This run uses the IHP SG13G2 PDK with a modified .lib file. The gates' delay, capacitance and power values were changed, so the results differ from those of the original IHP SG13G2. The other PDK files (.lef, .gds, wire RC) are unchanged.

<file path="src/rtl/btn_pkg.sv">
// Shared definitions for the button debounce array: channel FSM encoding and
// the counter-width helper used to size the tick counters.
package btn_pkg;

   typedef enum logic [1:0] {
      IDLE  = 2'd0,
      ARM_P = 2'd1,
      HELD  = 2'd2,
      ARM_R = 2'd3
   } btn_state_e;

   // Bits needed to hold every value 0..max_val, so a load of max_val never truncates.
   function automatic int cnt_width(input int max_val);
      return (max_val < 1) ? 1 : $clog2(max_val + 1);
   endfunction

endpackage

</file>
<file path="src/rtl/btn_debounce_ch.sv">
// One button channel: 2-flop synchroniser, tick-paced debounce FSM, hold counter
// and registered pulses. Optional auto-repeat is enabled by BTN_AUTO_REPEAT_EN.
module btn_debounce_ch
   import btn_pkg::*;
#(
   parameter int DEBOUNCE_TICKS = 10,
   parameter int LONG_TICKS     = 100,
   parameter int REPEAT_TICKS   = 20
) (
   input  logic clk,
   input  logic reset,
   input  logic tick,
   input  logic noise_btn,
   output logic clean_btn,
   output logic press_pulse,
   output logic release_pulse,
   output logic long_pulse,
   output logic repeat_pulse
);

   if (DEBOUNCE_TICKS < 1 || LONG_TICKS < 1 || REPEAT_TICKS < 1) begin : g_bad_param
      $error("btn_debounce_ch: tick parameters must all be >= 1");
   end

   localparam int CW = cnt_width(DEBOUNCE_TICKS);
   localparam int HW = cnt_width(LONG_TICKS);

   localparam logic [CW-1:0] CNT_LOAD = CW'(DEBOUNCE_TICKS);
   localparam logic [CW-1:0] CNT_ONE  = CW'(1);
   localparam logic [HW-1:0] HOLD_MAX = HW'(LONG_TICKS);
   localparam logic [HW-1:0] HOLD_ONE = HW'(1);

   logic [1:0]    sync_q;
   logic          s;
   btn_state_e    state_q, state_d;
   logic [CW-1:0] cnt_q, cnt_d;
   logic [HW-1:0] hold_q, hold_d, hold_inc;
   logic          hold_adv;
   logic          press_q, press_d;
   logic          release_q, release_d;
   logic          long_q, long_d;

   assign s = sync_q[1];

   // NOTE: sequential state uses non-blocking (<=) so every flop samples pre-edge values.
   always_ff @(posedge clk) begin
      if (reset) begin
         sync_q    <= '0;
         state_q   <= IDLE;
         cnt_q     <= '0;
         hold_q    <= '0;
         press_q   <= 1'b0;
         release_q <= 1'b0;
         long_q    <= 1'b0;
      end else begin
         sync_q    <= {sync_q[0], noise_btn};
         state_q   <= state_d;
         cnt_q     <= cnt_d;
         hold_q    <= hold_d;
         press_q   <= press_d;
         release_q <= release_d;
         long_q    <= long_d;
      end
   end

   // NOTE: every combinational output gets a default first so no path infers a latch.
   always_comb begin
      state_d   = state_q;
      cnt_d     = cnt_q;
      hold_d    = hold_q;
      hold_inc  = hold_q + HOLD_ONE;
      hold_adv  = 1'b0;
      press_d   = 1'b0;
      release_d = 1'b0;
      long_d    = 1'b0;

      // A change on s wins over a coincident tick; that tick is simply not counted.
      unique case (state_q)
         IDLE: begin
            if (s) begin
               state_d = ARM_P;
               cnt_d   = CNT_LOAD;
            end
         end
         ARM_P: begin
            if (!s) begin
               state_d = IDLE;
            end else if (tick) begin
               if (cnt_q == CNT_ONE) begin
                  state_d = HELD;
                  press_d = 1'b1;
                  hold_d  = '0;
               end else begin
                  cnt_d = cnt_q - CNT_ONE;
               end
            end
         end
         HELD: begin
            if (!s) begin
               state_d = ARM_R;
               cnt_d   = CNT_LOAD;
            end else if (tick) begin
               hold_adv = 1'b1;
            end
         end
         ARM_R: begin
            if (s) begin
               state_d = HELD;
            end else if (tick) begin
               if (cnt_q == CNT_ONE) begin
                  state_d   = IDLE;
                  release_d = 1'b1;
                  hold_d    = '0;
               end else begin
                  cnt_d    = cnt_q - CNT_ONE;
                  hold_adv = 1'b1;
               end
            end
         end
      endcase

      // Saturating hold: long fires only on the tick that reaches the limit.
      if (hold_adv && (hold_q != HOLD_MAX)) begin
         hold_d = hold_inc;
         long_d = (hold_inc == HOLD_MAX);
      end
   end

   assign clean_btn     = (state_q == HELD) || (state_q == ARM_R);
   assign press_pulse   = press_q;
   assign release_pulse = release_q;
   assign long_pulse    = long_q;

`ifdef BTN_AUTO_REPEAT_EN
   localparam int RW = cnt_width(REPEAT_TICKS);

   localparam logic [RW-1:0] REP_LOAD = RW'(REPEAT_TICKS);
   localparam logic [RW-1:0] REP_ONE  = RW'(1);

   logic [RW-1:0] rep_q, rep_d;
   logic          repeat_q, repeat_d;

   // rep==0 means disarmed; it arms on long_pulse and paces off the same ticks as hold.
   always_comb begin
      rep_d    = rep_q;
      repeat_d = 1'b0;
      if (state_d == IDLE) begin
         rep_d = '0;
      end else if (long_d) begin
         rep_d = REP_LOAD;
      end else if (hold_adv && (rep_q != '0)) begin
         if (rep_q == REP_ONE) begin
            repeat_d = 1'b1;
            rep_d    = REP_LOAD;
         end else begin
            rep_d = rep_q - REP_ONE;
         end
      end
   end

   always_ff @(posedge clk) begin
      if (reset) begin
         rep_q    <= '0;
         repeat_q <= 1'b0;
      end else begin
         rep_q    <= rep_d;
         repeat_q <= repeat_d;
      end
   end

   assign repeat_pulse = repeat_q;
`else
   assign repeat_pulse = 1'b0;
`endif

endmodule

</file>
<file path="src/rtl/btn_debounce_array.sv">
// N_BTN independent debounce channels sharing one tick time base.
// Auto-repeat pulses exist only when BTN_AUTO_REPEAT_EN is defined.
module btn_debounce_array
   import btn_pkg::*;
#(
   parameter int N_BTN          = 5,
   parameter int DEBOUNCE_TICKS = 10,
   parameter int LONG_TICKS     = 100,
   parameter int REPEAT_TICKS   = 20
) (
   input  logic             clk,
   input  logic             reset,
   input  logic             tick,
   input  logic [N_BTN-1:0] noise_btn,
   output logic [N_BTN-1:0] clean_btn,
   output logic [N_BTN-1:0] press_pulse,
   output logic [N_BTN-1:0] release_pulse,
   output logic [N_BTN-1:0] long_pulse,
   output logic [N_BTN-1:0] repeat_pulse
);

   if (N_BTN < 1) begin : g_bad_n_btn
      $error("btn_debounce_array: N_BTN must be >= 1");
   end

   for (genvar i = 0; i < N_BTN; i++) begin : g_ch
      btn_debounce_ch #(
         .DEBOUNCE_TICKS (DEBOUNCE_TICKS),
         .LONG_TICKS     (LONG_TICKS),
         .REPEAT_TICKS   (REPEAT_TICKS)
      ) u_ch (
         .clk           (clk),
         .reset         (reset),
         .tick          (tick),
         .noise_btn     (noise_btn[i]),
         .clean_btn     (clean_btn[i]),
         .press_pulse   (press_pulse[i]),
         .release_pulse (release_pulse[i]),
         .long_pulse    (long_pulse[i]),
         .repeat_pulse  (repeat_pulse[i])
      );
   end

endmodule

</file>
<file path="config.mk">
export PLATFORM = ihp-sg13g2
export DESIGN_NAME = btn_debounce_array
export DESIGN_NICKNAME = d
export VERILOG_FILES = /design/src/rtl/btn_pkg.sv /design/src/rtl/btn_debounce_ch.sv /design/src/rtl/btn_debounce_array.sv
export SDC_FILE = /design/constraint.sdc
export NUM_CORES = 1
export LEC_CHECK = 0
export BUFFER_PORTS_ARGS = -buffer_cell sg13g2_buf_2
export CAP_MARGIN = 10
export CORE_UTILIZATION = 62
export CTS_BUF_LIST = sg13g2_buf_2 sg13g2_buf_4 sg13g2_buf_8
export DETAILED_ROUTE_END_ITERATION = 6
export HOLD_SLACK_MARGIN = 0.12
export LIB_FILES = /design/modified/sg13g2_stdcell_typ_1p20V_25C.lib
export PLACE_DENSITY_LB_ADDON = 0.1
export SETUP_SLACK_MARGIN = 0.5
export SLEW_MARGIN = 20
export SYNTH_ARGS = -nofsm -noshare
export SYNTH_HDL_FRONTEND = slang
export SYNTH_SLANG_ARGS = --single-unit
export TNS_END_PERCENT = 100
</file>
<file path="constraint.sdc">
create_clock -name clk -period 1.6 [get_ports clk]
set_clock_uncertainty 0.2 [all_clocks]
set_input_delay 0.32 -clock clk [delete_from_list [all_inputs] [get_ports clk]]
set_output_delay 0.32 -clock clk [all_outputs]
set_load 0.005 [all_outputs]
</file>
<file path="ihp-sg13g2_excerpts/config.mk">
# Some lines of ihp-sg13g2/config.mk
# The design's config.mk overrides what is set with ?=.
export DONT_USE_CELLS += \
sg13g2_lgcp_1 \
sg13g2_sighold \
sg13g2_slgcp_1 \
sg13g2_dfrbp_2
export IO_PLACER_V ?= Metal2
export IO_PLACER_H ?= Metal3
export MIN_ROUTING_LAYER    ?= Metal2
export MAX_ROUTING_LAYER    ?= Metal5
</file>
<file path="ihp-sg13g2_excerpts/tech.lef">
# Some lines of ihp-sg13g2/lef/sg13g2_tech.lef
LAYER Metal1
  TYPE ROUTING ;
  DIRECTION HORIZONTAL ;
  PITCH 0.42 ;
  WIDTH 0.16 ;
END Metal1
LAYER Metal2
  TYPE ROUTING ;
  DIRECTION VERTICAL ;
  PITCH 0.48 ;
  WIDTH 0.20 ;
END Metal2
LAYER Metal3
  TYPE ROUTING ;
  DIRECTION HORIZONTAL ;
  PITCH 0.42 ;
  WIDTH 0.20 ;
END Metal3
LAYER Metal4
  TYPE ROUTING ;
  DIRECTION VERTICAL ;
  PITCH 0.48 ;
  WIDTH 0.20 ;
END Metal4
LAYER Metal5
  TYPE ROUTING ;
  DIRECTION HORIZONTAL ;
  PITCH 0.42 ;
  WIDTH 0.20 ;
END Metal5
# Some lines of ihp-sg13g2/lef/sg13g2_stdcell.lef
SITE CoreSite
  CLASS CORE ;
  SIZE 0.48 BY 3.78 ;
END CoreSite
</file>
<file path="ihp-sg13g2_excerpts/setRC.tcl">
# Some lines of ihp-sg13g2/setRC.tcl
# kohm/um and pF/um, for estimates until the routed wires are extracted.
set_layer_rc -layer Metal2 -resistance 2.53519E-03 -capacitance 1.69121E-04
set_layer_rc -layer Metal3 -resistance 1.54329E-03 -capacitance 1.82832E-04
set_layer_rc -layer Metal4 -resistance 6.31424E-04 -capacitance 1.66454E-04
set_layer_rc -layer Metal5 -resistance 6.84051E-04 -capacitance 8.57431E-05
set_wire_rc -signal -resistance 2.07259E-03 -capacitance 1.73072E-04
set_wire_rc -clock -resistance 2.48603E-03 -capacitance 1.44812E-04
</file>
<file path="ihp-sg13g2_excerpts/modified/cells.lib">
/* modified .lib: these are not the original PDK's values */
/* An excerpt, not the whole library; the values are the modified ones that the flow read. It holds,
   for a selection of cell families, the type with the most instances after synthesis of the first
   run. Some cells of the worst setup path after layout of the first run are included. Delay tables
   are given for some arcs of that path, cut to the rows and columns near its slews and loads.
   Further tables are examples, with their first few index points only. Other cells, attributes and
   tables are omitted. */
/* /design/modified/sg13g2_stdcell_typ_1p20V_25C.lib (modified) */
library (sg13g2_stdcell_typ_1p20V_25C) {
  delay_model : table_lookup;
  capacitive_load_unit (1,pf);
  leakage_power_unit : "1pW";
  time_unit : "1ns";
  voltage_unit : "1V";
  nom_voltage : 1.2;
  power_lut_template (POWER_7x7ds1) {
    variable_1 : input_transition_time;
    variable_2 : total_output_net_capacitance;
  }
  lu_table_template (TIMING_DELAY_7x7ds1) {
    variable_1 : input_net_transition;
    variable_2 : total_output_net_capacitance;
  }
  power_lut_template (passive_POWER_7x1ds1) {
    variable_1 : input_transition_time;
  }
  cell (sg13g2_a21oi_1) {
    area : 9.072;
    cell_leakage_power : 132.793;
    pin (Y) {
      direction : "output";
      function : "!((A1*A2)+B1)";
      internal_power () {
        related_pin : "B1";
        rise_power (POWER_7x7ds1) {
          index_1 ("0.0186, 0.0966");
          index_2 ("0.001, 0.0234, 0.039");
          values ( \
            "0.00187406, 0.00224798, 0.00221348", \
            "0.00182439, 0.00204001, 0.00208015" \
          );
        }
      }
    }
    pin (A1) {
      direction : "input";
      capacitance : 0.00250155;
    }
    pin (A2) {
      direction : "input";
      capacitance : 0.00253108;
    }
    pin (B1) {
      direction : "input";
      capacitance : 0.00238898;
    }
  }
  cell (sg13g2_a21oi_2) {
    area : 14.5152;
    pin (Y) {
      direction : "output";
      function : "!((A1*A2)+B1)";
      timing () {
        related_pin : "A1";
        timing_sense : negative_unate;
        timing_type : combinational;
        cell_rise (TIMING_DELAY_7x7ds1) {
          index_1 ("0.0186, 0.0966");
          index_2 ("0.001, 0.0468");
          values ( \
            "0.0456774, 0.191016", \
            "0.0720088, 0.225656" \
          );
        }
      }
    }
    pin (A1) {
      direction : "input";
      capacitance : 0.00482482;
    }
    pin (A2) {
      direction : "input";
      capacitance : 0.00504663;
    }
    pin (B1) {
      direction : "input";
      capacitance : 0.00468129;
    }
  }
  cell (sg13g2_and2_1) {
    area : 9.072;
    cell_leakage_power : 119.721;
    pin (X) {
      direction : "output";
      function : "(A*B)";
      timing () {
        related_pin : "B";
        timing_sense : positive_unate;
        timing_type : combinational;
        cell_rise (TIMING_DELAY_7x7ds1) {
          index_1 ("0.0186, 0.0966, 0.174");
          index_2 ("0.001, 0.0234, 0.039");
          values ( \
            "0.0800768, 0.157869, 0.207126", \
            "0.115014, 0.193698, 0.243018", \
            "0.138832, 0.21887, 0.268254" \
          );
        }
      }
    }
    pin (A) {
      direction : "input";
      capacitance : 0.00231373;
    }
    pin (B) {
      direction : "input";
      capacitance : 0.00230787;
    }
  }
  cell (sg13g2_buf_1) {
    area : 7.2576;
    cell_leakage_power : 80.5314;
    pin (X) {
      direction : "output";
      function : "A";
    }
    pin (A) {
      direction : "input";
      capacitance : 0.00221812;
    }
  }
  cell (sg13g2_buf_4) {
    area : 14.5152;
    pin (X) {
      direction : "output";
      function : "A";
      timing () {
        related_pin : "A";
        timing_sense : positive_unate;
        timing_type : combinational;
        cell_rise (TIMING_DELAY_7x7ds1) {
          index_1 ("0.0966, 0.174, 0.3294");
          index_2 ("0.001, 0.0936");
          values ( \
            "0.117064, 0.196928", \
            "0.147752, 0.230187", \
            "0.193457, 0.281473" \
          );
        }
      }
    }
    pin (A) {
      direction : "input";
      capacitance : 0.00362811;
    }
  }
  cell (sg13g2_dfrbpq_1) {
    area : 48.9888;
    cell_leakage_power : 490.095;
    pin (Q) {
      direction : "output";
      function : "IQ";
    }
    pin (CLK) {
      direction : "input";
      capacitance : 0.00271429;
      internal_power () {
        rise_power (passive_POWER_7x1ds1) {
          index_1 ("0.0186, 0.0966, 0.174");
          values ( \
            "0.00894791, 0.00863501, 0.00865639" \
          );
        }
      }
    }
    pin (D) {
      direction : "input";
      capacitance : 0.00139123;
    }
    pin (RESET_B) {
      direction : "input";
      capacitance : 0.00498493;
    }
    ff (IQ,IQN) {
      clear : "RESET_B'";
      clocked_on : "CLK";
      next_state : "D";
    }
  }
  cell (sg13g2_dfrbpq_2) {
    area : 50.8032;
    pin (Q) {
      direction : "output";
      function : "IQ";
      timing () {
        related_pin : "CLK";
        timing_sense : non_unate;
        timing_type : rising_edge;
        cell_rise (TIMING_DELAY_7x7ds1) {
          index_1 ("0.0186, 0.0966, 0.174");
          index_2 ("0.0468, 0.078");
          values ( \
            "0.248815, 0.294116", \
            "0.287856, 0.333123", \
            "0.314554, 0.359779" \
          );
        }
      }
    }
    pin (CLK) {
      direction : "input";
      capacitance : 0.00272348;
    }
    pin (D) {
      direction : "input";
      capacitance : 0.00139481;
    }
    pin (RESET_B) {
      direction : "input";
      capacitance : 0.00502811;
    }
    ff (IQ,IQN) {
      clear : "RESET_B'";
      clocked_on : "CLK";
      next_state : "D";
    }
  }
  cell (sg13g2_inv_1) {
    area : 5.4432;
    cell_leakage_power : 64.2633;
    pin (Y) {
      direction : "output";
      function : "!(A)";
      timing () {
        related_pin : "A";
        timing_sense : negative_unate;
        timing_type : combinational;
        cell_rise (TIMING_DELAY_7x7ds1) {
          index_1 ("0.0186, 0.0966");
          index_2 ("0.001, 0.0234");
          values ( \
            "0.0228268, 0.0942356", \
            "0.0442151, 0.141391" \
          );
        }
      }
    }
    pin (A) {
      direction : "input";
      capacitance : 0.00194987;
    }
  }
  cell (sg13g2_mux2_1) {
    area : 18.144;
    cell_leakage_power : 199.535;
    pin (X) {
      direction : "output";
      function : "(!S*A0)+(S*A1)";
      timing () {
        related_pin : "A0";
        timing_sense : positive_unate;
        timing_type : combinational;
        cell_rise (TIMING_DELAY_7x7ds1) {
          index_1 ("0.0186, 0.0966, 0.174");
          index_2 ("0.001, 0.0234, 0.039");
          values ( \
            "0.0629876, 0.119291, 0.154682", \
            "0.0913016, 0.14787, 0.183338", \
            "0.110569, 0.16785, 0.203431" \
          );
        }
      }
    }
    pin (A0) {
      direction : "input";
      capacitance : 0.00208541;
    }
    pin (A1) {
      direction : "input";
      capacitance : 0.00216346;
    }
    pin (S) {
      direction : "input";
      capacitance : 0.00378773;
    }
  }
  cell (sg13g2_nand2_1) {
    area : 7.2576;
    cell_leakage_power : 77.1833;
    pin (Y) {
      direction : "output";
      function : "!(A*B)";
    }
    pin (A) {
      direction : "input";
      capacitance : 0.00256848;
    }
    pin (B) {
      direction : "input";
      capacitance : 0.00265053;
    }
  }
  cell (sg13g2_nand2b_1) {
    area : 9.072;
    pin (Y) {
      direction : "output";
      function : "!(!A_N*B)";
      timing () {
        related_pin : "B";
        timing_sense : negative_unate;
        timing_type : combinational;
        cell_fall (TIMING_DELAY_7x7ds1) {
          index_1 ("0.0186, 0.0966");
          index_2 ("0.001, 0.0234");
          values ( \
            "0.0378554, 0.132506", \
            "0.0611691, 0.167966" \
          );
        }
      }
    }
    pin (A_N) {
      direction : "input";
      capacitance : 0.00199554;
    }
    pin (B) {
      direction : "input";
      capacitance : 0.00269258;
    }
  }
  cell (sg13g2_nand4_1) {
    area : 10.8864;
    pin (Y) {
      direction : "output";
      function : "!(A*B*C*D)";
      timing () {
        related_pin : "A";
        timing_sense : negative_unate;
        timing_type : combinational;
        cell_fall (TIMING_DELAY_7x7ds1) {
          index_1 ("0.0186, 0.0966, 0.174");
          index_2 ("0.001, 0.0234");
          values ( \
            "0.0571422, 0.23621", \
            "0.0832838, 0.269501", \
            "0.101703, 0.302745" \
          );
        }
      }
    }
    pin (A) {
      direction : "input";
      capacitance : 0.00255522;
    }
    pin (B) {
      direction : "input";
      capacitance : 0.0026792;
    }
    pin (C) {
      direction : "input";
      capacitance : 0.00269587;
    }
    pin (D) {
      direction : "input";
      capacitance : 0.00266941;
    }
  }
  cell (sg13g2_nor2_1) {
    area : 7.2576;
    cell_leakage_power : 86.2404;
    pin (Y) {
      direction : "output";
      function : "!(A+B)";
      timing () {
        related_pin : "A";
        timing_sense : negative_unate;
        timing_type : combinational;
        cell_rise (TIMING_DELAY_7x7ds1) {
          index_1 ("0.0186, 0.0966, 0.174");
          index_2 ("0.001, 0.0234, 0.039");
          values ( \
            "0.0335583, 0.138334, 0.210157", \
            "0.0524885, 0.163232, 0.235297", \
            "0.0627744, 0.184957, 0.257941" \
          );
        }
      }
      internal_power () {
        related_pin : "B";
        rise_power (POWER_7x7ds1) {
          index_1 ("0.0186, 0.0966, 0.174");
          index_2 ("0.001, 0.0234, 0.039");
          values ( \
            "0.0021685, 0.0025741, 0.00257653", \
            "0.00208752, 0.0023282, 0.00236268", \
            "0.00223711, 0.00230673, 0.00232521" \
          );
        }
      }
    }
    pin (A) {
      direction : "input";
      capacitance : 0.00212848;
    }
    pin (B) {
      direction : "input";
      capacitance : 0.00204334;
    }
  }
  cell (sg13g2_o21ai_1) {
    area : 9.072;
    cell_leakage_power : 105.111;
    pin (Y) {
      direction : "output";
      function : "!((A1+A2)*B1)";
      timing () {
        related_pin : "A2";
        timing_sense : negative_unate;
        timing_type : combinational;
        cell_rise (TIMING_DELAY_7x7ds1) {
          index_1 ("0.0186, 0.0966, 0.174, 0.3294");
          index_2 ("0.001, 0.0234, 0.039");
          values ( \
            "0.0502961, 0.186073, 0.278413", \
            "0.0755918, 0.216713, 0.309356", \
            "0.0933461, 0.246644, 0.339663", \
            "0.11896, 0.302283, 0.400784" \
          );
        }
      }
    }
    pin (A1) {
      direction : "input";
      capacitance : 0.00313554;
    }
    pin (A2) {
      direction : "input";
      capacitance : 0.00310676;
    }
    pin (B1) {
      direction : "input";
      capacitance : 0.00298496;
    }
  }
  cell (sg13g2_or2_1) {
    area : 9.072;
    cell_leakage_power : 127.533;
    pin (X) {
      direction : "output";
      function : "(A+B)";
      timing () {
        related_pin : "A";
        timing_sense : positive_unate;
        timing_type : combinational;
        cell_rise (TIMING_DELAY_7x7ds1) {
          index_1 ("0.0186, 0.0966");
          index_2 ("0.001, 0.0234");
          values ( \
            "0.0597487, 0.129681", \
            "0.0991422, 0.16963" \
          );
        }
      }
    }
    pin (A) {
      direction : "input";
      capacitance : 0.00182687;
    }
    pin (B) {
      direction : "input";
      capacitance : 0.00169987;
    }
  }
  cell (sg13g2_tiehi) {
    area : 7.2576;
    cell_leakage_power : 45.8722;
    pin (L_HI) {
      direction : "output";
      function : "1";
    }
  }
  cell (sg13g2_xnor2_1) {
    area : 14.5152;
    cell_leakage_power : 192.819;
    pin (Y) {
      direction : "output";
      function : "!(A^B)";
      timing () {
        related_pin : "A";
        timing_sense : non_unate;
        timing_type : combinational;
        cell_rise (TIMING_DELAY_7x7ds1) {
          index_1 ("0.0186, 0.0966");
          index_2 ("0.001, 0.0234, 0.039");
          values ( \
            "0.0533082, 0.182687, 0.27082", \
            "0.080299, 0.214211, 0.302701" \
          );
        }
      }
    }
    pin (A) {
      direction : "input";
      capacitance : 0.00483474;
    }
    pin (B) {
      direction : "input";
      capacitance : 0.00437595;
    }
  }
}
</file>
Results with the modified .lib:
=== Yosys cells after proc, flatten, opt, wreduce, memory -nomap -nowiden ===
Index checks and enable logic that the tools add are counted.

* Flip-flop bits (word level): 90
* Input port bits: 8
* ROM bits: 0
* Memories: 0
* Word-level logic and storage cells: 341
* Bits in writable memories: 0
* Bits in latches: 0

* Mux-type cells: 146
* Multiply operators: 0
* Add/subtract/negate cells: 10
* Order comparisons: 0
* Divide/modulo/power cells: 0
* Equality and inequality tests: 80
* Reductions and logical operators: 50
* Bitwise gates (word level): 20
* Shift-type cells: 0

{| class="wikitable"
|+ Operator list
! operator !! count
|-
| $mux 7 || 25
|-
| $mux 4 || 30
|-
| $mux 2 || 40
|-
| $pmux 4 s4 || 5
|-
| $pmux 7 s2 || 5
|-
| $ne 3x3->1 const B || 15
|-
| $pmux 2 s4 || 5
|-
| $add 7x1->7 const B || 5
|-
| $eq 7x7->1 const B || 5
|-
| $ne 7x7->1 const B || 5
|-
| $mux 1 || 31
|-
| $ne 3x1->1 const B || 10
|-
| $reduce_and 6->1 || 5
|-
| $reduce_or 3->1 || 10
|-
| $eq 2x2->1 const B || 10
|-
| $eq 4x1->1 const B || 5
|-
| $ne 2x1->1 const B || 10
|-
| $ne 2x2->1 const B || 10
|-
| $not 1->1 || 20
|-
| $reduce_and 4->1 || 5
|-
| $sub 4x1->4 const B || 5
|-
| $ne 3x2->1 const B || 5
|-
| $reduce_and 3->1 || 5
|-
| $reduce_bool 3->1 || 5
|-
| other kinds (6) || 30
|}

=== Longest topological paths before layout ===
Gate-level depths: netlist of the first run.

* Depth after elaboration: 8
* Mapped depth: 9
* Gate-level depth less buffers: 6

=== Modules after synthesis ===
A second synthesis of the first run with hierarchy kept.

* Cell total of the unflattened synthesis: 592
* Area, all modules: 9487.4 µm²

{| class="wikitable"
|+ By module, submodules not included
! module !! area each (µm²) !! cells each !! times used !! seq. area each (µm²)
|-
| btn_debounce_ch (g_ch[1].u_ch ...) || 1843.4 || 113 || 3 || 881.8
|-
| btn_debounce_ch (g_ch[0].u_ch) || 2012.2 || 127 || 1 || 881.8
|-
| btn_debounce_ch (g_ch[3].u_ch) || 1945.0 || 126 || 1 || 881.8
|}

=== Worst setup path after synthesis of the first run ===
OpenSTA, ideal clock, no wires.

* Path type: input to register
* Start: input tick
* End: register g_ch[2].u_ch.hold_q[5]
* Slack: 0.211 ns
* Required time: 1.271 ns
* Buffers on the path: 2
* Arrival time: 1.059 ns
* Stages: 7
* Path through: buf_8 nand4_1 o21ai_1 and3_1 buf_8 nand4_1 o21ai_1

* Word-level cells in the longest chain between the ends: 6
* Elaborated cells between the ends (all ways): 15

{| class="wikitable"
|+ Ends and longest elaborated chain
! element !! RTL line !! source
|-
| start: declaration || btn_debounce_array.sv:13 || <nowiki>input logic tick,</nowiki>
|-
| $mux 1, on equally long branches || btn_debounce_ch.sv:109, btn_debounce_ch.sv:102 ||
|-
| $mux 1, on equally long branches || btn_debounce_ch.sv:107, btn_debounce_ch.sv:99 ||
|-
| $pmux 1 s2 || btn_debounce_ch.sv:78 || <nowiki>unique case (state_q)</nowiki>
|-
| $logic_and 1x1->1 || btn_debounce_ch.sv:123 || <nowiki>if (hold_adv && (hold_q != HOLD_MAX)) begin</nowiki>
|-
| $ne 3x3->1 (no line), or another cell as far along || n/a ||
|-
| $reduce_and 3->1 (no line) || n/a ||
|-
| end signal: assignment || btn_debounce_ch.sv:59 || <nowiki>hold_q <= hold_d;</nowiki>
|-
| end: declaration || btn_debounce_ch.sv:37 || <nowiki>logic [HW-1:0] hold_q, hold_d, hold_inc;</nowiki>
|}

Parallel ways exist; a longest one is shown, timed or not. The select of a mux whose other input is x is not followed.
A chain may end at the register's enable or synchronous reset.

=== Final worst setup path of the first run ===
* Start: register g_ch[3].u_ch.state_q[1]
* End: register g_ch[3].u_ch.hold_q[5]

* Word-level cells in the longest chain between the ends: 5
* Elaborated cells between the ends (all ways): 11

{| class="wikitable"
|+ Ends and longest elaborated chain
! element !! RTL line !! source
|-
| start: declaration || btn_debounce_ch.sv:35 || <nowiki>btn_state_e state_q, state_d;</nowiki>
|-
| start signal: assignment || btn_debounce_ch.sv:57 || <nowiki>state_q <= state_d;</nowiki>
|-
| $eq 2x2->1 || btn_debounce_ch.sv:78 ||
|-
| $pmux 1 s2 || btn_debounce_ch.sv:78 ||
|-
| $logic_and 1x1->1 || btn_debounce_ch.sv:123 ||
|-
| $ne 3x3->1 (no line), or another cell as far along || n/a ||
|-
| $reduce_and 3->1 (no line) || n/a ||
|-
| end signal: assignment || btn_debounce_ch.sv:59 ||
|-
| end: declaration || btn_debounce_ch.sv:37 ||
|}

Parallel ways exist; a longest one is shown, timed or not.

=== Use of the excerpt's cells after synthesis of the first run ===
{| class="wikitable"
|+ Instances and area
! cell !! count !! area (µm²)
|-
| dfrbpq_1 || 90 || 4409.0
|-
| nor2_1 || 46 || 333.8
|-
| a21oi_1 || 42 || 381.0
|-
| buf_1 || 41 || 297.6
|-
| nand2_1 || 38 || 275.8
|-
| o21ai_1 || 32 || 290.3
|-
| inv_1 || 25 || 136.1
|-
| nand4_1 || 20 || 217.7
|-
| nand2b_1 || 19 || 172.4
|-
| mux2_1 || 14 || 254.0
|-
| and2_1 || 12 || 108.9
|-
| or2_1 || 9 || 81.6
|-
| xnor2_1 || 8 || 116.1
|-
| a21oi_2 || 4 || 58.1
|-
| buf_4 || 3 || 43.5
|-
| tiehi || 1 || 7.3
|-
| other types (19) || 154 || 1757.7
|-
| all cells || 558 || 8940.9
|}

=== Worst setup path after layout of the first run, arc by arc ===
Loads are pin plus wire capacitance. Wire resistance can move a delay away from a plain table lookup.

* Path type: register to register
* Launch clock arrival: 0.3500 ns

{| class="wikitable"
|+ Arc by arc
! cell !! timing arc !! transitions !! wire delay to the input (ns) !! slew at the input (ns) !! output load (pF) !! cell delay (ns) !! output arrival (ns)
|-
| dfrbpq_2 || CLK->Q || rise->rise || 0.0000 || 0.0406 || 0.0480 || 0.2603 || 0.6103
|-
| nand4_1 || A->Y || rise->fall || 0.0024 || 0.1084 || 0.0081 || 0.1456 || 0.7582
|-
| o21ai_1 || A2->Y || fall->rise || 0.0001 || 0.1298 || 0.0076 || 0.1262 || 0.8846
|-
| buf_4 || A->X || rise->rise || 0.0001 || 0.1032 || 0.0412 || 0.1539 || 1.0385
|-
| and2_1 || B->X || rise->rise || 0.0014 || 0.0604 || 0.0091 || 0.1271 || 1.1670
|-
| nand2b_1 || B->Y || rise->fall || 0.0001 || 0.0560 || 0.0082 || 0.0815 || 1.2486
|-
| a21oi_2 || A1->Y || fall->rise || 0.0001 || 0.0624 || 0.0063 || 0.0778 || 1.3265
|}

* Arrival time: 1.3266 ns
* Required time: 1.6143 ns
* Slack: 0.2877 ns

Results with the modified .lib:
==> impl_metrics.toml, run 1 <==
[setup_path]
slowest_stage = "dfrbpq_2"
path_buf_inv = 1
critPathCaptureType = "flip-flop"
critPathLaunchType = "flip-flop"
critPathMaxFanout = 7
r2r-start = "g_ch[3].u_ch.state_q[1]$_SDFFE_PP0P_"
cp.arrival_ns = 1.33
cp_slowest_stage_delay_ns = 0.26
cp.required_ns = 1.61
crit_chain = "nand4_1, o21ai_1, buf_4, and2_1, nand2b_1, a21oi_2"
path_class = "reg2reg"
reg2reg_depth = 6
r2r-end = "g_ch[3].u_ch.hold_q[5]$_SDFFE_PP0P_"
rrSetupSlack_ns = 0.29
critPathTopFamily = "simple AND/OR/NAND/NOR gates"
crit_start = "g_ch[3].u_ch.state_q[1]$_SDFFE_PP0P_"

[floorplanning]
num_io_pins = 33
fp-row-count = 31
tap_cells = 0
die-area_um2 = 24100
core_area_um2 = 14000
chipHeight_um = 155
dieWidth_um = 155
initial_core_util_pct = 63.8

[route]
wl_metal3_um = 6230
firstDrtPassIters = 5
wl_per_cell_um = 21.4
drt-metal2-wl_um = 9240
wl_metal4_um = 1380
drc = 0
vias = 4673
drt_wl_total_um = 16900
via_per_inst = 5.93
first_iter_violations = 348
ant_nets = 0

[outcome]
violations = "max-fanout violations"
outcome = "finished, violations left"

[cts]
clk_pin_slew_ns = 0.04
clock_path_buffers = 2
cts-root-buf = "buf_4"
cts_tree = "done"
cts_max_level = 4
clock_latency_ns = 0.35
cts_buffers = 17
postCtsHoldBufs = 19
cts.sinks = 90

[synthesis]
synth_xor_area_share_pct = 2.27
syn_avg_cell_area_um2 = 16.0
synth_seq_cells = 90
yosysTopAreaCell = "dfrbpq_1"
synth_comb_area_leader = "simple AND/OR/NAND/NOR gates"
synth-seq-area-share_pct = 49.3
syn-cell-area_um2 = 8940
synthSimpleGateAreaFrac_pct = 25.7
synthTopCellsByArea = "dfrbpq_1 (49%), a21oi_1 (4.3%), nor2_1 (3.7%), buf_1 (3.3%), o21ai_1 (3.2%)"
synth_mux_area_share_pct = 2.84
synth-main-ff-cell = "dfrbpq_1"
synth.top_cell.area_share_pct = 49.3
synth_cells = 558
ys_types = 35
synth_warnings = 1
synth-compound-area-share_pct = 11.2

[hold_path]
hold_start = "g_ch[4].u_ch.sync_q[1]$_SDFF_PP0_"
hp-class = "reg2reg"
min_path_cells = 1
hold_end = "g_ch[4].u_ch.release_pulse$_SDFF_PP0_"

[sta]
slew_headroom_pct = 91.1
maxSlewViolCount = 0
drv_fanout = 1
finalCritPeriodShare_pct = 82.0
finalSetupViolations = 0
min_period_ns = 1.31
hold_ws_ns = 0.105
finalHoldViolCount = 0
grt_setup_unrepaired = "yes"
worst_slew_pin_slew_ns = 0.223
tns_ns = 0
max_freq_ghz = 0.762

[grt]
grt_overflow_total = 0
grt.metal4_usage_pct = 0.400
grt_start_max_net_pins = 17
grtUsagemetal2_pct = 25.0
grt_pass1_wl_um = 25500
grt_use_metal3_pct = 12.0
grt_pass1_vias = 4203
grt_busiest_layer = "Metal2"
antenna_found_initial = 0
grt_usage_pct = 8.94

[place]
placed_cells = 648
place_area_um2 = 9550
dpl.hpwl_um = 9630
place_congestion = 0.491
portBuffers = 27

[power]
total_power_mw = 4.04
power.density_nw_per_um2 = 352
total_leakage_power_nw = 205
ir_worst_vdd_mv = 6.45

[finish]
antenna_cells = 0
fin_nets = 783
synthToLayoutAreaGrowth_pct = 28.1
final_area_um2 = 11500
final_cells = 788
drive_gt1_share_pct = 24.1

[run]
maxCapViolations = 0
## how the worst max path moves through the flow
stage / cells after the start / endpoint
floorplan: 7 / g_ch[2].u_ch.hold_q[5]$_SDFFE_PP0P_
finish: 6 / g_ch[3].u_ch.hold_q[5]$_SDFFE_PP0P_
detailed placement: 7 / g_ch[3].u_ch.hold_q[5]$_SDFFE_PP0P_
CTS: 7 / g_ch[0].u_ch.hold_q[5]$_SDFFE_PP0P_
global route: 6 / g_ch[3].u_ch.hold_q[5]$_SDFFE_PP0P_
global placement: 7 / g_ch[3].u_ch.hold_q[6]$_SDFFE_PP0P_
## registers in the layout, summed over array words and instances, names as in the netlist
| name | count |
|---|---|
| g_ch.u_ch.cnt_q | 20 |
| g_ch.u_ch.hold_q | 35 |
| g_ch.u_ch.long_pulse | 5 |
| g_ch.u_ch.press_pulse | 5 |
| g_ch.u_ch.release_pulse | 5 |
| g_ch.u_ch.state_q | 10 |
| g_ch.u_ch.sync_q | 10 |
## layout make-up
| class | instances | area, µm² |
|---|---|---|
| flip-flops and latches | 90 | 4480 |
| fillers | 522 | 2550 |
| tie cells | 95 | 689 |
| multi-input cells | 379 | 4030 |
| inverters | 26 | 158 |
| repair buffers | 166 | 1600 |
| clock buffers | 23 | 446 |
| clock inverters | 9 | 49.0 |
## where the power goes
| part | internal, mW | switching, mW |
|---|---|---|
| sequential | 2.50 | 0.0162 |
| clock | 0.703 | 0.585 |
| combinational | 0.100 | 0.130 |
## per-layer routing
layer	share of wire, %	vias to the layer above
Metal1	-	2326
Metal2	55	2084
Metal3	37	255
Metal4	8.2	8
Metal5	0.25	-
## cell usage after synthesis (6+ instances only)
cell type,count
xor2_1,6
and3_1,6
buf_2,10
nor2b_1,18
a21oi_1,42
nor4_1,14
and4_1,7
nor3_1,31
and2_1,12
inv_1,25
a21o_1,8
or2_1,9
nor2_1,46
nand2b_1,19
nand3b_1,6
nand3_1,18
mux2_1,14
buf_8,6
xnor2_1,8
a22oi_1,13
nand2_1,38
o21ai_1,32
dfrbpq_1,90
buf_1,41
nand4_1,20
## through the flow
step,setup slack (ns),util (%)
floorplan,0.271,-
global placement,0.112,68.2
detailed placement,0.0815,68.2
CTS,0.322,77.7
global route,0.244,81.8
finish,0.288,81.8
## kinds of logic after synthesis
| kind of cell | after synthesis |
|---|---|
| xor+xnor | 14 |
| mux | 14 |
| flops | 90 |
| buf+inv | 87 |
| compound gates | 101 |
| simple gates | 250 |
| other cells | 2 |
## layout by cell type (no fill, tap or decap), types with 13 or more instances in the layout
cell           Yosys  layout
a21oi_2            4      18
a22oi_1           13      13
a21oi_1           42      28
buf_1             41      83
buf_2             10      60
nand3_1           18      18
tiehi              1      90
nand4_1           20      20
dlygate4sd3_1      0      18
inv_1             25      30
buf_8              6      22
o21ai_1           32      32
nor2b_1           18      18
mux2_1            14      14
nor2_1            46      40
dfrbpq_2           0      38
nand2b_1          19      17
nand2_1           38      29
dfrbpq_1          90      52
nor3_1            31      25
## worst reg2reg max path: stages, from the launching register on
cell,delay [ns]
dfrbpq_2,0.26
nand4_1,0.15
o21ai_1,0.13
buf_4,0.15
and2_1,0.13
nand2b_1,0.08
a21oi_2,0.08
## repair_timing
action	CTS	global route
endpoints found under the setup margin	71	97
resized for setup	54	65
pin swaps	41	55
endpoints found under the hold margin	27	1
setup buffers	47	42
Power figures use the tool's default switching activity.
==> inputs of run 2 (changes only) <==
==> constraint.sdc (replaced) <==
create_clock -name clk -period 1.35 [get_ports clk]
set_clock_uncertainty 0.2 [all_clocks]
set_input_delay 0.27 -clock clk [delete_from_list [all_inputs] [get_ports clk]]
set_output_delay 0.27 -clock clk [all_outputs]
set_load 0.005 [all_outputs]
Results with the modified .lib:
==> impl_metrics.toml, run 2 (synthesis results as in run 1) <==
[sta]
slew_headroom_pct = 91.4
min_period_ns = 1.38
max_freq_ghz = 0.724
worst_slew_pin_slew_ns = 0.215
hold_ws_ns = -0.0282
finalHoldViolCount = 3
grt_setup_unrepaired = "yes"
finalCritPeriodShare_pct = 102
drv_fanout = 1
maxSlewViolCount = 0
finalSetupViolations = 2
setup_slack_ns = -0.0315

[setup_path]
crit_start = "g_ch[0].u_ch.sync_q[1]$_SDFF_PP0_"
r2r-end = "g_ch[0].u_ch.hold_q[6]$_SDFFE_PP0P_"
cp.required_ns = 1.38
path_buf_inv = 2
path_class = "reg2reg"
crit_chain = "nand2b_1, a21o_1, a221oi_1, buf_1, buf_2, nand4_1, xor2_1, nor3_2"
cp.arrival_ns = 1.41
cp_slowest_stage_delay_ns = 0.19
reg2reg_depth = 8
slowest_stage = "dfrbpq_1"
critPathLaunchType = "flip-flop"
critPathCaptureType = "flip-flop"
rrSetupSlack_ns = -0.03
critPathTopFamily = "compound AO/OA/AOI/OAI gates"
critPathMaxFanout = 2
r2r-start = "g_ch[0].u_ch.sync_q[1]$_SDFF_PP0_"

[cts]
postCtsHoldBufs = 5
cts_buffers = 17
clock_path_buffers = 2
cts_max_level = 4
clock_latency_ns = 0.36
cts_tree = "done"
cts-root-buf = "buf_4"
cts.sinks = 90
clk_pin_slew_ns = 0.04

[finish]
antenna_cells = 0
regMostFlops = "g_ch.u_ch.hold_q"
reg_top3 = "g_ch.u_ch.hold_q x35, g_ch.u_ch.cnt_q x20"
final_cell_mix = "buf_1 (93), tiehi (90), buf_2 (70)"
fin_util_pct = 83.6
drive_gt1_share_pct = 27.5
layout_commonest_cell = "buf_1"
largest_reg_flops = 35
synthToLayoutAreaGrowth_pct = 30.9
fin_nets = 797

[floorplanning]
initial_core_util_pct = 63.8
chipHeight_um = 155
num_io_pins = 33
fp-row-count = 31
core_area_um2 = 14000
die-area_um2 = 24100
tap_cells = 0
dieWidth_um = 155

[grt]
antenna_found_initial = 0
grt_overflow_total = 0
grt_pass1_vias = 4346
grt_pass1_wl_um = 26100
grt_usage_pct = 9.26
grt_start_max_net_pins = 17

[outcome]
outcome = "finished, violations left"
violations = "negative hold slack, max-fanout violations, negative setup slack"

[hold_path]
hold_start = "reset"
hold_end = "g_ch[2].u_ch.state_q[1]$_SDFFE_PP0P_"
hp-class = "in2reg"
min_path_cells = 3

[route]
vias = 4614
firstDrtPassIters = 4
ant_nets = 0
drc = 0
wl_per_cell_um = 21.6
first_iter_violations = 335
via_per_inst = 5.77
drt_wl_total_um = 17300

[place]
portBuffers = 27
place_congestion = 0.492
dpl.hpwl_um = 9980

[power]
total_power_mw = 4.76
power.density_nw_per_um2 = 407
ir_worst_vdd_mv = 7.18
total_leakage_power_nw = 203

[run]
maxCapViolations = 0
## run 2: cell types whose count changed in the layout (fill, tap and decap cells not counted), moves of 4 or more
cell,before,now
buf_8,22,32
nor3_1,25,21
buf_1,83,93
buf_2,60,70
nor4_1,6,1
nor4_2,8,13
dlygate4sd3_1,18,5
nor3_2,10,14
## run 2: worst max path at each step
stage                                                      to  slack, ns  cells after the start
after global routing      g_ch[0].u_ch.hold_q[6]$_SDFFE_PP0P_      -0.09                      8
final                     g_ch[0].u_ch.hold_q[6]$_SDFFE_PP0P_      -0.03                      8
after global placement    g_ch[1].u_ch.hold_q[4]$_SDFFE_PP0P_      -0.10                      7
after detailed placement  g_ch[3].u_ch.hold_q[6]$_SDFFE_PP0P_      -0.17                      7
after floorplan           g_ch[0].u_ch.hold_q[0]$_SDFFE_PP0P_       0.03                      9
after CTS                 g_ch[0].u_ch.hold_q[0]$_SDFFE_PP0P_       0.05                      8
## run 2: cell type report
cell class / count / area (µm²)
clock buffers: 23 / 446
clock inverters: 7 / 38.1
fillers: 475 / 2300
inverters: 26 / 161
multi-input cells: 379 / 4150
flip-flops and latches: 90 / 4480
tie cells: 95 / 689
repair buffers: 180 / 1740
## run 2: tightest hold or removal path: cells and delay by family
kind,cells,cell delay (ns)
buffers and inverters,2,0.19
AND/OR/NAND/NOR,1,0.04
## run 2: report_power, final
group | total (mW) | internal [mW] | switching, mW
Sequential | 2.98 | 2.96 | 0.0190
Combinational | 0.265 | 0.109 | 0.155
Clock | 1.51 | 0.830 | 0.683
## run 2: routing by layer
layer,wire length [µm],global-route usage (%),part of all wire [%]
Metal5,0,0,0
Metal4,965,0.362,5.6
Metal3,6720,12.8,39
Metal2,9630,25.5,56
## run 2: timing repair
action,CTS,global route
setup buffers,71,20
setup endpoints to repair,100,100
gates resized for setup,91,59
pin swaps,49,40
hold endpoints to repair,23,12
## run 2: through the flow
stage	setup WS [ns]	cells	setup TNS [ns]	instance area (µm²)
floorplan	0.0264	651	0	9830
global placement	-0.101	674	-1.52	9760
detailed placement	-0.172	674	-2.77	9760
CTS	0.0513	780	0	11200
global route	-0.0890	800	-0.400	11700
finish	-0.0315	800	-0.0590	11700
==> inputs of run 3 (changes only) <==
--- a/config.mk
+++ b/config.mk
@@ -9,6 +9,7 @@
 export CAP_MARGIN = 10
 export CORE_UTILIZATION = 62
 export CTS_BUF_LIST = sg13g2_buf_2 sg13g2_buf_4 sg13g2_buf_8
+export CTS_CLUSTER_SIZE = 7
 export DETAILED_ROUTE_END_ITERATION = 6
 export HOLD_SLACK_MARGIN = 0.12
 export LIB_FILES = /design/modified/sg13g2_stdcell_typ_1p20V_25C.lib
==> constraint.sdc (replaced) <==
create_clock -name clk -period 1.35 [get_ports clk]
set_clock_uncertainty 0.2 [all_clocks]
set_input_delay 0.27 -clock clk [delete_from_list [all_inputs] [get_ports clk]]
set_output_delay 0.27 -clock clk [all_outputs]
set_load 0.01 [all_outputs]
Results with the modified .lib:
==> impl_metrics.toml, run 3 (synthesis results as in run 1) <==
[cts]
postCtsHoldBufs = 5
cts_buffers = 17
cts_tree = "done"
cts_max_level = 4
clk_pin_slew_ns = 0.04
clock_latency_ns = 0.35
clock_path_buffers = 2
cts.sinks = 90
cts-root-buf = "buf_4"

[place]
dpl.hpwl_um = 9980
placed_cells = 674
place_congestion = 0.492
portBuffers = 27
place_area_um2 = 9760

[setup_path]
reg2reg_depth = 8
path_class = "reg2reg"
r2r-end = "g_ch[0].u_ch.hold_q[6]$_SDFFE_PP0P_"
crit_start = "g_ch[0].u_ch.sync_q[1]$_SDFF_PP0_"
path_buf_inv = 2
endpoint = "g_ch[0].u_ch.hold_q[6]$_SDFFE_PP0P_"
rrSetupSlack_ns = -0.03
critPathLaunchType = "flip-flop"
cp.arrival_ns = 1.40
critPathTopFamily = "compound AO/OA/AOI/OAI gates"
r2r-start = "g_ch[0].u_ch.sync_q[1]$_SDFF_PP0_"
critPathMaxFanout = 2
critPathCaptureType = "flip-flop"
cp.required_ns = 1.37
crit_chain = "nand2b_1, a21o_1, a221oi_1, buf_1, buf_2, nand4_1, xor2_1, nor3_2"
slowest_stage = "dfrbpq_1"
cp_slowest_stage_delay_ns = 0.19
worst-path-stages = 8

[floorplanning]
initial_core_util_pct = 63.8
chipHeight_um = 155
dieWidth_um = 155
num_io_pins = 33
core_area_um2 = 14000
tap_cells = 0
die-area_um2 = 24100
fp-row-count = 31

[grt]
grt_usage_pct = 9.44
grt_start_max_net_pins = 17
antenna_found_initial = 0
grt_pass1_vias = 4350
grt_pass1_wl_um = 26500
grt_overflow_total = 0

[route]
drt-metal2-wl_um = 10200
via_per_inst = 5.93
wl_per_cell_um = 22.6
wl_metal4_um = 1160
firstDrtPassIters = 4
drt_wl_total_um = 18100
vias = 4748
wl_metal3_um = 6670
first_iter_violations = 256
drc = 0
ant_nets = 0

[sta]
grt_setup_unrepaired = "yes"
finalSetupViolations = 4
setup_slack_ns = -0.0314
slew_headroom_pct = 90.9
finalHoldViolCount = 1
drv_fanout = 1
min_period_ns = 1.38
finalCritPeriodShare_pct = 102
max_freq_ghz = 0.724
maxSlewViolCount = 0
hold_ws_ns = -0.00735
worst_slew_pin_slew_ns = 0.227

[power]
switchingPower_mw = 0.871
power.density_nw_per_um2 = 407
intPower_mw = 3.90
total_leakage_power_nw = 203
combPwrFrac_pct = 5.7
swShare_pct = 18.2
ir_worst_vdd_mv = 5.97
clockPowerShare_pct = 31.8
seqPwrFrac_pct = 62.5
total_power_mw = 4.77

[finish]
largest_reg_flops = 35
final_cell_mix = "buf_1 (93), tiehi (90), buf_2 (70)"
fin_nets = 798
reg_top3 = "g_ch.u_ch.hold_q x35, g_ch.u_ch.cnt_q x20"
final_cells = 801
drive_gt1_share_pct = 28.0
antenna_cells = 0
fin_util_pct = 83.8
layout_commonest_cell = "buf_1"
synthToLayoutAreaGrowth_pct = 31.2
regMostFlops = "g_ch.u_ch.hold_q"
final_area_um2 = 11700

[outcome]
outcome = "finished, violations left"
violations = "negative hold slack, max-fanout violations, negative setup slack"

[run]
maxCapViolations = 0

[hold_path]
hp-class = "in2reg"
## run 3: cell count changes in the layout (fill, tap and decap cells not counted)
cell	previous run	this run
buf_8	32	33
dfrbpq_1	53	51
dfrbpq_2	37	39
nand2_1	29	28
nand2_2	10	11
## run 3: worst register-to-register path: stages (launching register included)
cell and delay, ns:
dfrbpq_1 0.19, nand2b_1 0.08, a21o_1 0.12, a221oi_1 0.19
buf_1 0.12, buf_2 0.08, nand4_1 0.10, xor2_1 0.12
nor3_2 0.05
## run 3: layer usage
layer	share of wire (%)	track usage, %
Metal3	37	13.0
Metal4	6.4	0.362
Metal5	0.36	0
Metal2	56	26.0
## run 3: worst min path at each step
stage / startpoint / to / cells after the start
floorplan: g_ch[1].u_ch.sync_q[0]$_SDFF_PP0_ / g_ch[1].u_ch.sync_q[1]$_SDFF_PP0_ / 1
global placement: g_ch[1].u_ch.sync_q[0]$_SDFF_PP0_ / g_ch[1].u_ch.sync_q[1]$_SDFF_PP0_ / 1
detailed placement: g_ch[1].u_ch.sync_q[0]$_SDFF_PP0_ / g_ch[1].u_ch.sync_q[1]$_SDFF_PP0_ / 1
CTS: reset / g_ch[2].u_ch.state_q[1]$_SDFFE_PP0P_ / 3
global route: reset / g_ch[2].u_ch.state_q[1]$_SDFFE_PP0P_ / 3
finish: reset / g_ch[2].u_ch.state_q[1]$_SDFFE_PP0P_ / 3
## run 3: repair_timing
item	CTS	global route
gates resized for setup	94	61
pin swaps	49	42
setup buffers	72	20
cloned	0	0
endpoints found under the hold margin	23	11
setup endpoints to repair	100	100
## run 3: area by class of cell
cell class              instances  area [µm²]
clock buffers                  23         446
fillers                       463        2270
repair buffers                181        1770
inverters                      26         161
flip-flops and latches         90        4480
clock inverters                 7        38.1
tie cells                      95         689
multi-input cells             379        4150
## run 3: per-stage QoR
stage,setup TNS [ns],hold slack [ns],setup WS (ns)
after floorplan,0,0.0384,0.0264
after global placement,-1.52,0.0418,-0.101
after detailed placement,-2.77,0.0419,-0.172
after CTS,0,-0.0304,0.0513
after global routing,-0.509,-0.00646,-0.0893
final,-0.0863,-0.00735,-0.0314
## run 3: power groups by stage
stage | Combinational (mW) | Sequential (mW) | Clock (mW)
6_report | 0.270 | 2.98 | 1.52
5_1_grt | 0.296 | 2.98 | 1.67
4_1_cts | 0.226 | 2.98 | 1.54
3_5_place_dp | 0.183 | 3.01 | 0
3_3_place_gp | 0.179 | 3.01 | 0
2_1_floorplan | 0.163 | 3.00 | 0
